## config.mk

```make
export PLATFORM = ihp-sg13g2
export DESIGN_NAME = updown_sweep_controller
export DESIGN_NICKNAME = d
export VERILOG_FILES = /design/src/rtl/updown_sweep_controller_pkg.sv /design/src/rtl/updown_sweep_controller_count_core.sv /design/src/rtl/updown_sweep_controller.sv
export SDC_FILE = /design/constraint.sdc
export NUM_CORES = 1
export LEC_CHECK = 0
export ABC_CLOCK_PERIOD_IN_PS = 4900
export BUFFER_PORTS_ARGS = -buffer_cell sg13g2_buf_4
export CAP_MARGIN = 25
export CORE_UTILIZATION = 60
export DETAILED_ROUTE_END_ITERATION = 7
export PLACE_DENSITY = 0.83
export SYNTH_ARGS = -nofsm -noshare
export SYNTH_HDL_FRONTEND = slang
export SYNTH_SLANG_ARGS = --single-unit
```

## constraint.sdc

```tcl
create_clock -name clk -period 4.9 [get_ports clk]
set_clock_uncertainty 0.2 [all_clocks]
set_input_delay 1.47 -clock clk [delete_from_list [all_inputs] [get_ports clk]]
set_output_delay 1.47 -clock clk [all_outputs]
set_load 0.01 [all_outputs]
```

## src/rtl/updown_sweep_controller_pkg.sv

```systemverilog
// Shared encodings and constants for the up/down sweep controller and its counter core.
package updown_sweep_controller_pkg;

  localparam logic [2:0] ST_IDLE    = 3'd0;
  localparam logic [2:0] ST_UP      = 3'd1;
  localparam logic [2:0] ST_HOLD_HI = 3'd2;
  localparam logic [2:0] ST_DOWN    = 3'd3;
  localparam logic [2:0] ST_HOLD_LO = 3'd4;

  typedef enum logic [2:0] {
    S_IDLE    = ST_IDLE,
    S_UP      = ST_UP,
    S_HOLD_HI = ST_HOLD_HI,
    S_DOWN    = ST_DOWN,
    S_HOLD_LO = ST_HOLD_LO
  } state_e;

  localparam logic DIR_UP   = 1'b1;
  localparam logic DIR_DOWN = 1'b0;

  localparam int DWELL_MIN = 1;
  localparam int DWELL_MAX = 15;
  localparam int DWELL_W   = 4;

  // Out-of-range dwell requests are pinned to the nearest legal value so the
  // dwell counter can never be loaded with a value it cannot count down from.
  function automatic int dwell_legal(input int d);
    if (d < DWELL_MIN) return DWELL_MIN;
    if (d > DWELL_MAX) return DWELL_MAX;
    return d;
  endfunction

endpackage

```

## src/rtl/updown_sweep_controller_count_core.sv

```systemverilog
// Up/down counter datapath with synchronous load and count enable.
module updown_count_core
  import updown_sweep_controller_pkg::*;
#(
  parameter int WIDTH = 4
) (
  input  logic             clk_i,
  input  logic             rst_i,
  input  logic             en_i,
  input  logic             load_i,
  input  logic             up_down_i,
  input  logic [WIDTH-1:0] load_val_i,
  output logic [WIDTH-1:0] count_o
);

  logic [WIDTH-1:0] count_q;

  always_ff @(posedge clk_i or posedge rst_i) begin
    if (rst_i) begin
      count_q <= '0;
    end else if (load_i) begin
      count_q <= load_val_i;
    end else if (en_i) begin
      if (up_down_i == DIR_UP) count_q <= count_q + WIDTH'(1);
      else                     count_q <= count_q - WIDTH'(1);
    end
  end

  assign count_o = count_q;

endmodule

```

## src/rtl/updown_sweep_controller.sv

```systemverilog
// Control FSM that sweeps a counter between latched bounds with endpoint dwell.
module updown_sweep_controller
  import updown_sweep_controller_pkg::*;
#(
  parameter int WIDTH    = 4,
  parameter int SWEEPS_W = 4,
  parameter int DWELL    = 2
) (
  input  logic                clk,
  input  logic                rst,
  input  logic                start,
  input  logic                abort,
  input  logic [WIDTH-1:0]    lo,
  input  logic [WIDTH-1:0]    hi,
  input  logic [SWEEPS_W-1:0] sweeps,
  output logic [WIDTH-1:0]    count,
  output logic                up_down,
  output logic                busy,
  output logic                done,
  output logic                err,
  output logic [SWEEPS_W-1:0] sweep_cnt
);

  localparam int                  DWELL_C  = dwell_legal(DWELL);
  localparam logic [DWELL_W-1:0]  DWELL_M1 = DWELL_W'(DWELL_C - 1);
  localparam logic [DWELL_W-1:0]  DW_ONE   = DWELL_W'(1);
  localparam logic [SWEEPS_W-1:0] SW_ONE   = SWEEPS_W'(1);

  state_e              state_q;
  logic [WIDTH-1:0]    lo_q;
  logic [WIDTH-1:0]    hi_q;
  logic [SWEEPS_W-1:0] sweeps_q;
  logic [SWEEPS_W-1:0] sweep_cnt_q;
  logic [DWELL_W-1:0]  dwell_q;
  logic                up_down_q;
  logic                busy_q;
  logic                done_q;
  logic                err_q;

  logic                load_d;
  logic                en_d;
  logic                dir_d;
  logic [WIDTH-1:0]    load_val_d;
  logic                start_req;
  logic                start_ok;
  logic                abort_act;
  logic [SWEEPS_W-1:0] sweep_inc;
  logic [WIDTH-1:0]    count_w;

  // Abort only matters once a sequence is running; in IDLE it also masks start.
  assign start_req = start && !abort;
  assign start_ok  = start_req && (lo < hi) && (sweeps != '0);
  assign abort_act = abort && (state_q != S_IDLE);
  assign sweep_inc = sweep_cnt_q + SW_ONE;

  always_comb begin
    load_d     = 1'b0;
    en_d       = 1'b0;
    dir_d      = up_down_q;
    load_val_d = lo_q;
    if (abort_act) begin
      load_d     = 1'b1;
      load_val_d = lo_q;
    end else begin
      case (state_q)
        S_IDLE: begin
          if (start_ok) begin
            load_d     = 1'b1;
            load_val_d = lo;
          end
        end
        S_UP: begin
          if (count_w != hi_q) begin
            en_d  = 1'b1;
            dir_d = DIR_UP;
          end
        end
        S_DOWN: begin
          if (count_w != lo_q) begin
            en_d  = 1'b1;
            dir_d = DIR_DOWN;
          end
        end
        default: ;
      endcase
    end
  end

  updown_count_core #(
    .WIDTH (WIDTH)
  ) u_core (
    .clk_i      (clk),
    .rst_i      (rst),
    .en_i       (en_d),
    .load_i     (load_d),
    .up_down_i  (dir_d),
    .load_val_i (load_val_d),
    .count_o    (count_w)
  );

  always_ff @(posedge clk or posedge rst) begin
    if (rst) begin
      state_q     <= S_IDLE;
      lo_q        <= '0;
      hi_q        <= '0;
      sweeps_q    <= '0;
      sweep_cnt_q <= '0;
      dwell_q     <= '0;
      up_down_q   <= DIR_UP;
      busy_q      <= 1'b0;
      done_q      <= 1'b0;
      err_q       <= 1'b0;
    end else begin
      done_q <= 1'b0;
      err_q  <= 1'b0;
      if (abort_act) begin
        state_q   <= S_IDLE;
        up_down_q <= DIR_UP;
        busy_q    <= 1'b0;
      end else begin
        case (state_q)
          S_IDLE: begin
            if (start_ok) begin
              lo_q        <= lo;
              hi_q        <= hi;
              sweeps_q    <= sweeps;
              sweep_cnt_q <= '0;
              up_down_q   <= DIR_UP;
              busy_q      <= 1'b1;
              state_q     <= S_UP;
            end else if (start_req) begin
              err_q <= 1'b1;
            end
          end
          S_UP: begin
            if (count_w == hi_q) begin
              up_down_q <= DIR_DOWN;
              dwell_q   <= DWELL_M1;
              state_q   <= S_HOLD_HI;
            end
          end
          S_HOLD_HI: begin
            if (dwell_q == '0) state_q <= S_DOWN;
            else               dwell_q <= dwell_q - DW_ONE;
          end
          S_DOWN: begin
            // Arrival at lo closes one full lo->hi->lo sweep.
            if (count_w == lo_q) begin
              sweep_cnt_q <= sweep_inc;
              up_down_q   <= DIR_UP;
              if (sweep_inc == sweeps_q) begin
                busy_q  <= 1'b0;
                done_q  <= 1'b1;
                state_q <= S_IDLE;
              end else begin
                dwell_q <= DWELL_M1;
                state_q <= S_HOLD_LO;
              end
            end
          end
          S_HOLD_LO: begin
            if (dwell_q == '0) state_q <= S_UP;
            else               dwell_q <= dwell_q - DW_ONE;
          end
          default: state_q <= S_IDLE;
        endcase
      end
    end
  end

  assign count     = count_w;
  assign up_down   = up_down_q;
  assign busy      = busy_q;
  assign done      = done_q;
  assign err       = err_q;
  assign sweep_cnt = sweep_cnt_q;

endmodule
```

==> qor.yml, run 1 <==
outcome: "finished, final reports clean"
ctsResizeCount: 0
fin_crit_sh: 0.605
vias_per_cell: 6.63
timing.rr.start: "u_core.count_o[0]"
switching_share: 0.268
wl_metal2_um: 3330
die_width_um: 111
yosys.area.top_type: "dfrbpq_1"
ant_nets: 0
syn_nets: 231
hold_depth: 1
cts_setup_buffers: 0
worst-setup-path-type: "in2reg"
cp.required_ns: 4.81
arrival_ns: 2.87
wl_metal4_um: 173
syn_area_um2: 3490
grt_max_degree: 9
place_congestion: 0.527
crit_path_start_kind: "input pin"
place_ws_ns: 1.74
ys_types: 35
ir_drop_v: 0.00258
power_frac_comb: 0.297
powerDensity_nw_per_um2: 226
synth_comb_area_leader: "simple AND/OR/NAND/NOR gates"
relSlewSlack: 0.778
cpPeakStageDelay_ns: 0.39
p_leak_nw: 119
io_pins: 28
postSynthCellCount: 215
wl_per_cell_um: 25.0
yosysTopAreaCellShare: 0.435
synth-main-ff-cell: "dfrbpq_1"
clk_path_buf_depth: 2
worstMarginPinSlew_ns: 0.556
cts_tree: "done"
initial_core_util: 0.641
fmax_mhz: 337
clk_latency_ns: 0.23
setup_slack_ns: 1.94
clkPwrFrac: 0.144
yosysSeqAreaShare: 0.435
power_frac_seq: 0.559
taps: 0
htreeDepth: 3
intPower_mw: 0.657
r2r_cells: 6
die_y_um: 111
area_growth_pct: 13.9
antenna-diode-count: 0
grt_pass1_vias: 1656
cpMaxStageDelayCell: "a221oi_1"
drt_iter0_drc: 159
fp.dieArea_um2: 12400
synthTopCellsByCount: "dfrbpq_1 (31), inv_1 (17), o21ai_1 (17), xnor2_1 (13), mux2_1 (12)"
placementRows: 19
path_cells: "buf_4 > nor2b_1 > a221oi_1 > a221oi_1 > nand2_2 > buf_1 > mux2_1 > a21o_1"
yosysMostFrequentCell: "dfrbpq_1"
finalHoldViolations: 0
wl_metal3_um: 2860
antenna_found_initial: 0
path_delay_family: "compound AO/OA/AOI/OAI gates"
clock-sinks: 31
crit_path_start: "hi[3]"
synth_area_leaders: "dfrbpq_1 (44%), mux2_1 (6.2%), xnor2_1 (5.4%)"
nNetsFinal: 271
clk_pin_slew_worst_paths_ns: 0.04
avgSynthCellArea_um2: 16.2
cts_buffers: 9
dp_hpwl_um: 4930
critical_path_buf_inv_count: 2
cpMostUsedCell: "a221oi_1"
drc: 0
grt.total_usage: 0.0743
synthSimpleGateAreaFrac: 0.230
grt_pass1_wl_um: 10200
rsz0062_at_grt: "no"
synth_xor_area_frac: 0.0582
slew_violations: 0
worstPathMaxFanout: 8
overflow: 0
synth_warnings: 1
drive_gt1_frac: 0.193
finalWirelength_um: 6360
tns_ns: 0
power.switching_mw: 0.240
critPathCaptureType: "register"
regToRegEndpoint: "dwell_q[0]"
synth.mux.area_fraction: 0.0795
root_buffer: "buf_4"
synth_seq_cells: 31
num_vias: 1684
crit_cells: 8
period_minus_slack_ns: 2.96
min_path_type: "reg2reg"
drv_fanout: 0
portBuffers: 27
crit_path_end: "sweep_cnt[1]"
setup_violations: 0
cts_hold_buf: 0
core_um2: 5450
firstDrtPassIters: 4
maxCapViolations: 0
ff2ff_setup_slack_ns: 2.65
synth-compound-area-share: 0.134
[worst reg2reg max path: stages, from the launching register on]
cell and delay (ns):
dfrbpq_1 0.29, xnor2_1 0.14, nand4_1 0.40, a221oi_1 0.59, nand2_1 0.21, nor2_2 0.13, mux2_1 0.17
[kinds of logic (layout without fill, tap and decap cells)]
family                    Yosys count  after routing
and+or+nand+nor                    84             84
AOI/OAI and AO/OA                  44             44
DFF                                31             31
buffers and inverters              27             66
muxes                              15             15
xor gates and xnor gates           14             14
[cell type report]
class | count | area [µm²]
Multi-Input combinational cell | 157 | 1750
Sequential cell | 31 | 1520
Fill cell | 250 | 1470
Timing Repair Buffer | 39 | 479
Clock buffer | 9 | 131
Inverter | 17 | 92.5
Clock inverter | 1 | 5.44
[registers in the layout (all words and copies together), names as in the netlist]
signal	count
u_core.count_o	4
dwell_q	4
sweep_cnt	4
busy	1
hi_q	4
err	1
done	1
lo_q	4
sweeps_q	4
up_down	1
state_q	3
[through the flow]
stage / cell area [µm²] / hold WS [ns] / power [mW] / std cells / util
2_1_floorplan: 3490 / 0.0461 / 0.692 / 215 / -
3_3_place_gp: 3840 / 0.0453 / 0.759 / 244 / 0.705
6_report: 3980 / 0.0553 / 0.897 / 254 / 0.730
3_5_place_dp: 3840 / 0.0438 / 0.769 / 244 / 0.705
4_1_cts: 3980 / 0.0541 / 0.898 / 254 / 0.730
5_1_grt: 3980 / 0.0651 / 0.943 / 254 / 0.730
[placed cells by master (no fill, tap or decap), drive strengths merged]
cell type / instances
inv: 18
mux2: 15
or4: 1
nand2b: 8
and2: 3
nand4: 4
nor3: 13
o21ai: 17
a21o: 4
and3: 4
nand2: 14
xor2: 1
nand3b: 3
dfrbpq: 31
nor2: 13
a22oi: 5
nor4: 1
a21oi: 10
buf: 48
nor2b: 5
nand3: 10
or3: 2
xnor2: 13
or2: 3
a221oi: 8
[how the worst min path moves through the flow]
stage / start / end / slack [ns]
6_report: state_q[2] / state_q[1] / 0.06
5_1_grt: state_q[2] / state_q[1] / 0.07
4_1_cts: state_q[2] / state_q[1] / 0.05
3_5_place_dp: state_q[2] / state_q[1] / 0.04
3_3_place_gp: state_q[2] / state_q[1] / 0.05
2_1_floorplan: dwell_q[3] / dwell_q[3] / 0.05
[power by group through the flow]
stage                     registers (mW)  clock network [mW]  logic [mW]
after global placement             0.503                   0       0.256
final                              0.501               0.129       0.267
after floorplan                    0.493                   0       0.199
after global routing               0.509               0.141       0.292
after CTS                          0.502               0.130       0.265
after detailed placement           0.506                   0       0.263
[per-layer routing]
| layer | global-route usage | share of wire | up-vias |
|---|---|---|---|
| Metal4 | 0 | 0.027 | 0 |
| Metal1 | - | - | 852 |
| Metal3 | 0.114 | 0.45 | 49 |
| Metal5 | 0 | 0 | - |
| Metal2 | 0.194 | 0.52 | 783 |
Power figures use the tool's default switching activity.
==> run 2: changes to the inputs <==
Settings changed: ABC_CLOCK_PERIOD_IN_PS 4900 to 2750, CORE_UTILIZATION 60 to 58, PLACE_DENSITY 0.83 to 0.81.
Clock period 4.9 ns to 2.75 ns, I/O delays scaled along.
==> run 2 against run 1 <==
Against the previous run:
- sequential cell count unchanged
- sequential power grew 79%
- worst hold slack better by 0.019 ns
- first-iteration DRC count down 34%
- clock-buffer cell count stayed put
==> qor.yml, run 2 (synthesized netlist as in run 1, its figures left out) <==
crit_path_start_kind: "input pin"
period_minus_slack_ns: 2.22
cpMaxStageDelayCell: "a221oi_1"
relSlewSlack: 0.845  # +0.0665
min_path_type: "reg2reg"
setup_violations: 0  # unchanged
die_y_um: 113  # +1.2%
ant_nets: 0  # unchanged
fmax_mhz: 450
hold_depth: 2  # +1
placementRows: 20  # +1
final_util: 0.686  # -0.0445
worstPathMaxFanout: 7  # -1
final_cell_area_um2: 4010  # +0.73%
drc: 0  # unchanged
powerDensity_nw_per_um2: 399  # +77%
place_congestion: 0.492  # -6.6%
regToRegEndpoint: "u_core.count_o[0]"
maxCapViolations: 0  # unchanged
clock-sinks: 31  # unchanged
initial_core_util: 0.598  # -0.0434
dp_hpwl_um: 4920  # -0.22%
finalWirelength_um: 6290  # -1.1%
tns_ns: 0  # unchanged
r2r_cells: 7  # +1
cpMostUsedCell: "a221oi_1"
worstMarginPinSlew_ns: 0.389  # -0.167 ns
use_metal3: 0.118  # +0.00450
cts_buffers: 9  # unchanged
portBuffers: 27  # unchanged
outcome: "finished, final reports clean"
path_cells: "buf_4 > nor2b_2 > a221oi_1 > a221oi_1 > and2_2 > buf_1 > nand2_2 > a221oi_1"
drv_fanout: 0  # unchanged
arrival_ns: 2.10  # -0.77 ns
p_leak_nw: 142  # +19%
total_power_mw: 1.60  # +78%
final_cell_mix: "buf_4 (36), dfrbpq_1 (31), inv_1 (18), o21ai_1 (17), buf_1 (16)"
timing.rr.start: "u_core.count_o[0]"
finalHoldViolations: 0  # unchanged
nNetsFinal: 275  # +1.5%
cts_hold_buf: 0  # unchanged
metal2_usage: 0.193  # -0.00119
die_width_um: 113  # +1.2%
cp.required_ns: 2.63  # -2.18 ns
clk_path_buf_depth: 2  # unchanged
grt.total_usage: 0.0756  # +0.00128
ff2ff_setup_slack_ns: 0.91  # -1.74 ns
ctsResizeCount: 0  # unchanged
num_vias: 1681  # -0.18%
clk_latency_ns: 0.22  # about the same
firstDrtPassIters: 4  # unchanged
io_pins: 28  # unchanged
wl_per_cell_um: 24.4  # -2.6%
slew_violations: 0  # unchanged
root_buffer: "buf_4"
critPathCaptureType: "register"
crit_path_start: "hi[0]"
rsz0062_at_grt: "no"
antenna_found_initial: 0  # unchanged
drive_gt1_frac: 0.190  # -0.00299
overflow: 0  # unchanged
htreeDepth: 3  # unchanged
grt_pass1_vias: 1705  # +3.0%
drt_iter0_drc: 105  # -34%
grt_max_degree: 9  # unchanged
clk_pin_slew_worst_paths_ns: 0.04  # about the same
area_growth_pct: 14.8
fin_crit_sh: 0.807
hold_ws_ns: 0.0741  # +0.0188 ns
crit_path_end: "u_core.count_o[2]"
grt_pass1_wl_um: 10500  # +2.6%
cts_setup_buffers: 0  # unchanged
cts_tree: "done"
taps: 0  # unchanged
core_um2: 5840  # +7.3%
worst-setup-path-type: "in2reg"
final_common_cell: "buf_4"
grt_use_metal4: 0.000764  # +0.000764
placed_area_um2: 3870  # +0.76%
antenna-diode-count: 0  # unchanged
ir_drop_v: 0.00313  # +21%
cpPeakStageDelay_ns: 0.36  # -0.03 ns
grt-busiest-layer: "Metal2"
vias_per_cell: 6.52  # -1.7%
fp.dieArea_um2: 12700  # +2.4%
## run 2: cell count changes in the layout (fill, tap and decap cells not counted), sizes merged
cell,change
buf,+4
## run 2: power by group
part | internal, mW | switching, mW | total [mW]
Sequential | 0.803 | 0.0926 | 0.896
Clock | 0.120 | 0.102 | 0.222
Combinational | 0.252 | 0.229 | 0.481
## run 2: layout make-up
type | count | area [µm²]
Inverter | 17 | 92.5
Fill cell | 280 | 1840
Clock buffer | 9 | 131
Timing Repair Buffer | 43 | 508
Sequential cell | 31 | 1520
Clock inverter | 1 | 5.44
Multi-Input combinational cell | 157 | 1750
## run 2: worst min-delay path by stage
stage | slack (ns) | start | endpoint
6_report | 0.07 | dwell_q[3] | dwell_q[3]
2_1_floorplan | 0.05 | dwell_q[3] | dwell_q[3]
5_1_grt | 0.10 | dwell_q[3] | dwell_q[3]
3_3_place_gp | 0.06 | dwell_q[3] | dwell_q[3]
3_5_place_dp | 0.07 | dwell_q[3] | dwell_q[3]
4_1_cts | 0.07 | dwell_q[3] | dwell_q[3]
## run 2: through the flow
step,cells,worst slack (ns)
after global placement,248,0.377
final,258,0.530
after global routing,258,0.395
after floorplan,215,0.679
after detailed placement,248,0.304
after CTS,258,0.532
## run 2: layer usage
| metal | share of wire | wire [µm] |
|---|---|---|
| Metal3 | 0.44 | 2790 |
| Metal4 | 0.021 | 134 |
| Metal2 | 0.53 | 3370 |
| Metal5 | 0 | 0 |
## run 2: worst max-delay path: cells and delay by family
kind / cells / cell delay (ns)
AND/OR/NAND/NOR: 3 / 0.46
buffers and inverters: 2 / 0.25
AO/OA/AOI/OAI: 3 / 0.58
==> run 3: changes to the inputs <==
Settings changed: ABC_CLOCK_PERIOD_IN_PS 2750 to 2100.
Clock period 2.75 ns to 2.1 ns, I/O delays scaled along.
==> run 3 against run 2 <==
Against the previous run:
- sequential power up 31%
- core utilization grew 0.96 points
- total power up 30%
- clock power grew 31%
- wire length fell by 2.8%
- global-route usage fell by 0.31 points
- sequential cell count did not move
- via count decreased by 1.9%
- clock-buffer cell count unchanged
- sequential share of layout area down 0.52 points
- first-iteration DRC count fell by 24%
==> qor.yml, run 3 (synthesized netlist as in run 1, its figures left out) <==
die_y_um: 113  # unchanged
final_util: 0.695  # +0.00963
fin_cells: 264  # +2.3%
htreeDepth: 3  # unchanged
fp.dieArea_um2: 12700  # unchanged
overflow: 0  # unchanged
powerDensity_nw_per_um2: 514  # +29%
vias_per_cell: 6.25  # -4.1%
placed_area_um2: 3930  # +1.5%
wl_metal2_um: 3340  # -0.92%
final_cell_area_um2: 4060  # +1.4%
grt_max_degree: 9  # unchanged
io_pins: 28  # unchanged
relSlewSlack: 0.893  # +0.0482
drc: 0  # unchanged
worstPathMaxFanout: 8  # +1
min_from: "dwell_q[3]"
top_layer: "Metal4"
cp.required_ns: 2.00  # -0.63 ns
firstDrtPassIters: 4  # unchanged
drive_gt1_frac: 0.201  # +0.0108
dp_hpwl_um: 4870  # -1.1%
initial_core_util: 0.598  # unchanged
outcome: "finished, final reports clean"
clk_path_buf_depth: 2  # unchanged
multiInputGateArea_um2: 1750  # unchanged
clk_pin_slew_worst_paths_ns: 0.04  # about the same
dp_cells: 254  # +2.4%
drt_iter0_drc: 80  # -24%
tns_ns: 0  # unchanged
fmax_mhz: 562
core_um2: 5840  # unchanged
antenna-diode-count: 0  # unchanged
grt_pass1_wl_um: 10000  # -4.4%
hold_depth: 2  # unchanged
period_minus_slack_ns: 1.78
p_leak_nw: 138  # -2.9%
place_ws_ns: 0.112  # -0.192 ns
ctsResizeCount: 0  # unchanged
nNetsFinal: 281  # +2.2%
final_cell_mix: "buf_4 (37), dfrbpq_1 (31), inv_1 (18), buf_1 (18), o21ai_1 (17)"
worst-setup-path-type: "in2reg"
fin_crit_sh: 0.847
critPathCaptureType: "register"
ff2ff_setup_slack_ns: 0.36  # -0.55 ns
taps: 0  # unchanged
cts_tree: "done"
wl_per_cell_um: 23.2  # -5.0%
rsz0062_at_grt: "no"
finalHoldViolations: 0  # unchanged
ant_nets: 0  # unchanged
root_buffer: "buf_4"
drv_fanout: 0  # unchanged
cts_hold_buf: 0  # unchanged
min_path_type: "reg2reg"
r2r_cells: 7  # unchanged
seqCellArea_um2: 1520  # unchanged
crit_path_start_kind: "input pin"
area_growth_pct: 16.4
timing.rr.start: "u_core.count_o[2]"
place_congestion: 0.487  # -1.1%
final_common_cell: "buf_4"
hold_ws_ns: 0.0692  # -0.00484 ns
ir_drop_v: 0.00403  # +29%
wl_metal4_um: 128  # -4.5%
cts_buffers: 9  # unchanged
arrival_ns: 1.68  # -0.42 ns
cts_setup_buffers: 0  # unchanged
n_fill_cell: 285  # +1.8%
setup_violations: 0  # unchanged
regToRegEndpoint: "u_core.count_o[3]"
num_vias: 1649  # -1.9%
portBuffers: 27  # unchanged
finalWirelength_um: 6120  # -2.8%
antenna_found_initial: 0  # unchanged
clk_latency_ns: 0.22  # about the same
grt.total_usage: 0.0725  # -0.00314
wl_metal3_um: 2650  # -4.9%
die_width_um: 113  # unchanged
grt_pass1_vias: 1710  # +0.29%
hold_path_end: "dwell_q[3]"
placementRows: 20  # unchanged
total_power_mw: 2.09  # +30%
clock-sinks: 31  # unchanged
maxCapViolations: 0  # unchanged
worstMarginPinSlew_ns: 0.268  # -0.121 ns
slew_violations: 0  # unchanged
setup_slack_ns: 0.322  # -0.208 ns
-- run 3: changes by cell type in the layout (fill, tap and decap cells not counted) --
| cell | delta |
|---|---|
| buf_1 | +2 |
| buf_4 | +1 |
| buf_2 | +3 |
-- run 3: final cells by class --
class / instances / share of cell area
Clock inverter: 1 / 0.00134
Timing Repair Buffer: 49 / 0.139
Multi-Input combinational cell: 157 / 0.431
Clock buffer: 9 / 0.0322
Inverter: 17 / 0.0228
Sequential cell: 31 / 0.374
-- run 3: worst max-delay path, cell delays in order --
cell and delay [ns]:
buf_4 0.07, nor2b_2 0.11, a221oi_1 0.08, a221oi_1 0.18, buf_1 0.16, nand2_2 0.17
mux2_1 0.17, a21o_1 0.11
-- run 3: layer usage --
layer   up-vias  global-route usage
Metal3       35               0.110
Metal1      878                   -
Metal2      736               0.189
Metal5        -                   0
Metal4        0                   0
-- run 3: worst max path at each step --
| stage | from | end | slack, ns | cells after the start |
|---|---|---|---|---|
| 2_1_floorplan | hi[0] | u_core.count_o[2] | 0.22 | 7 |
| 3_3_place_gp | hi[0] | sweep_cnt[1] | 0.14 | 8 |
| 3_5_place_dp | hi[0] | sweep_cnt[1] | 0.11 | 8 |
| 4_1_cts | hi[0] | sweep_cnt[1] | 0.33 | 8 |
| 5_1_grt | u_core.count_o[2] | u_core.count_o[3] | 0.23 | 7 |
| 6_report | hi[0] | sweep_cnt[1] | 0.32 | 8 |
-- run 3: power by group --
part           total (mW)  internal [mW]  switching (mW)
combinational       0.622          0.333           0.289
clock               0.290          0.158           0.132
sequential           1.17           1.05           0.122
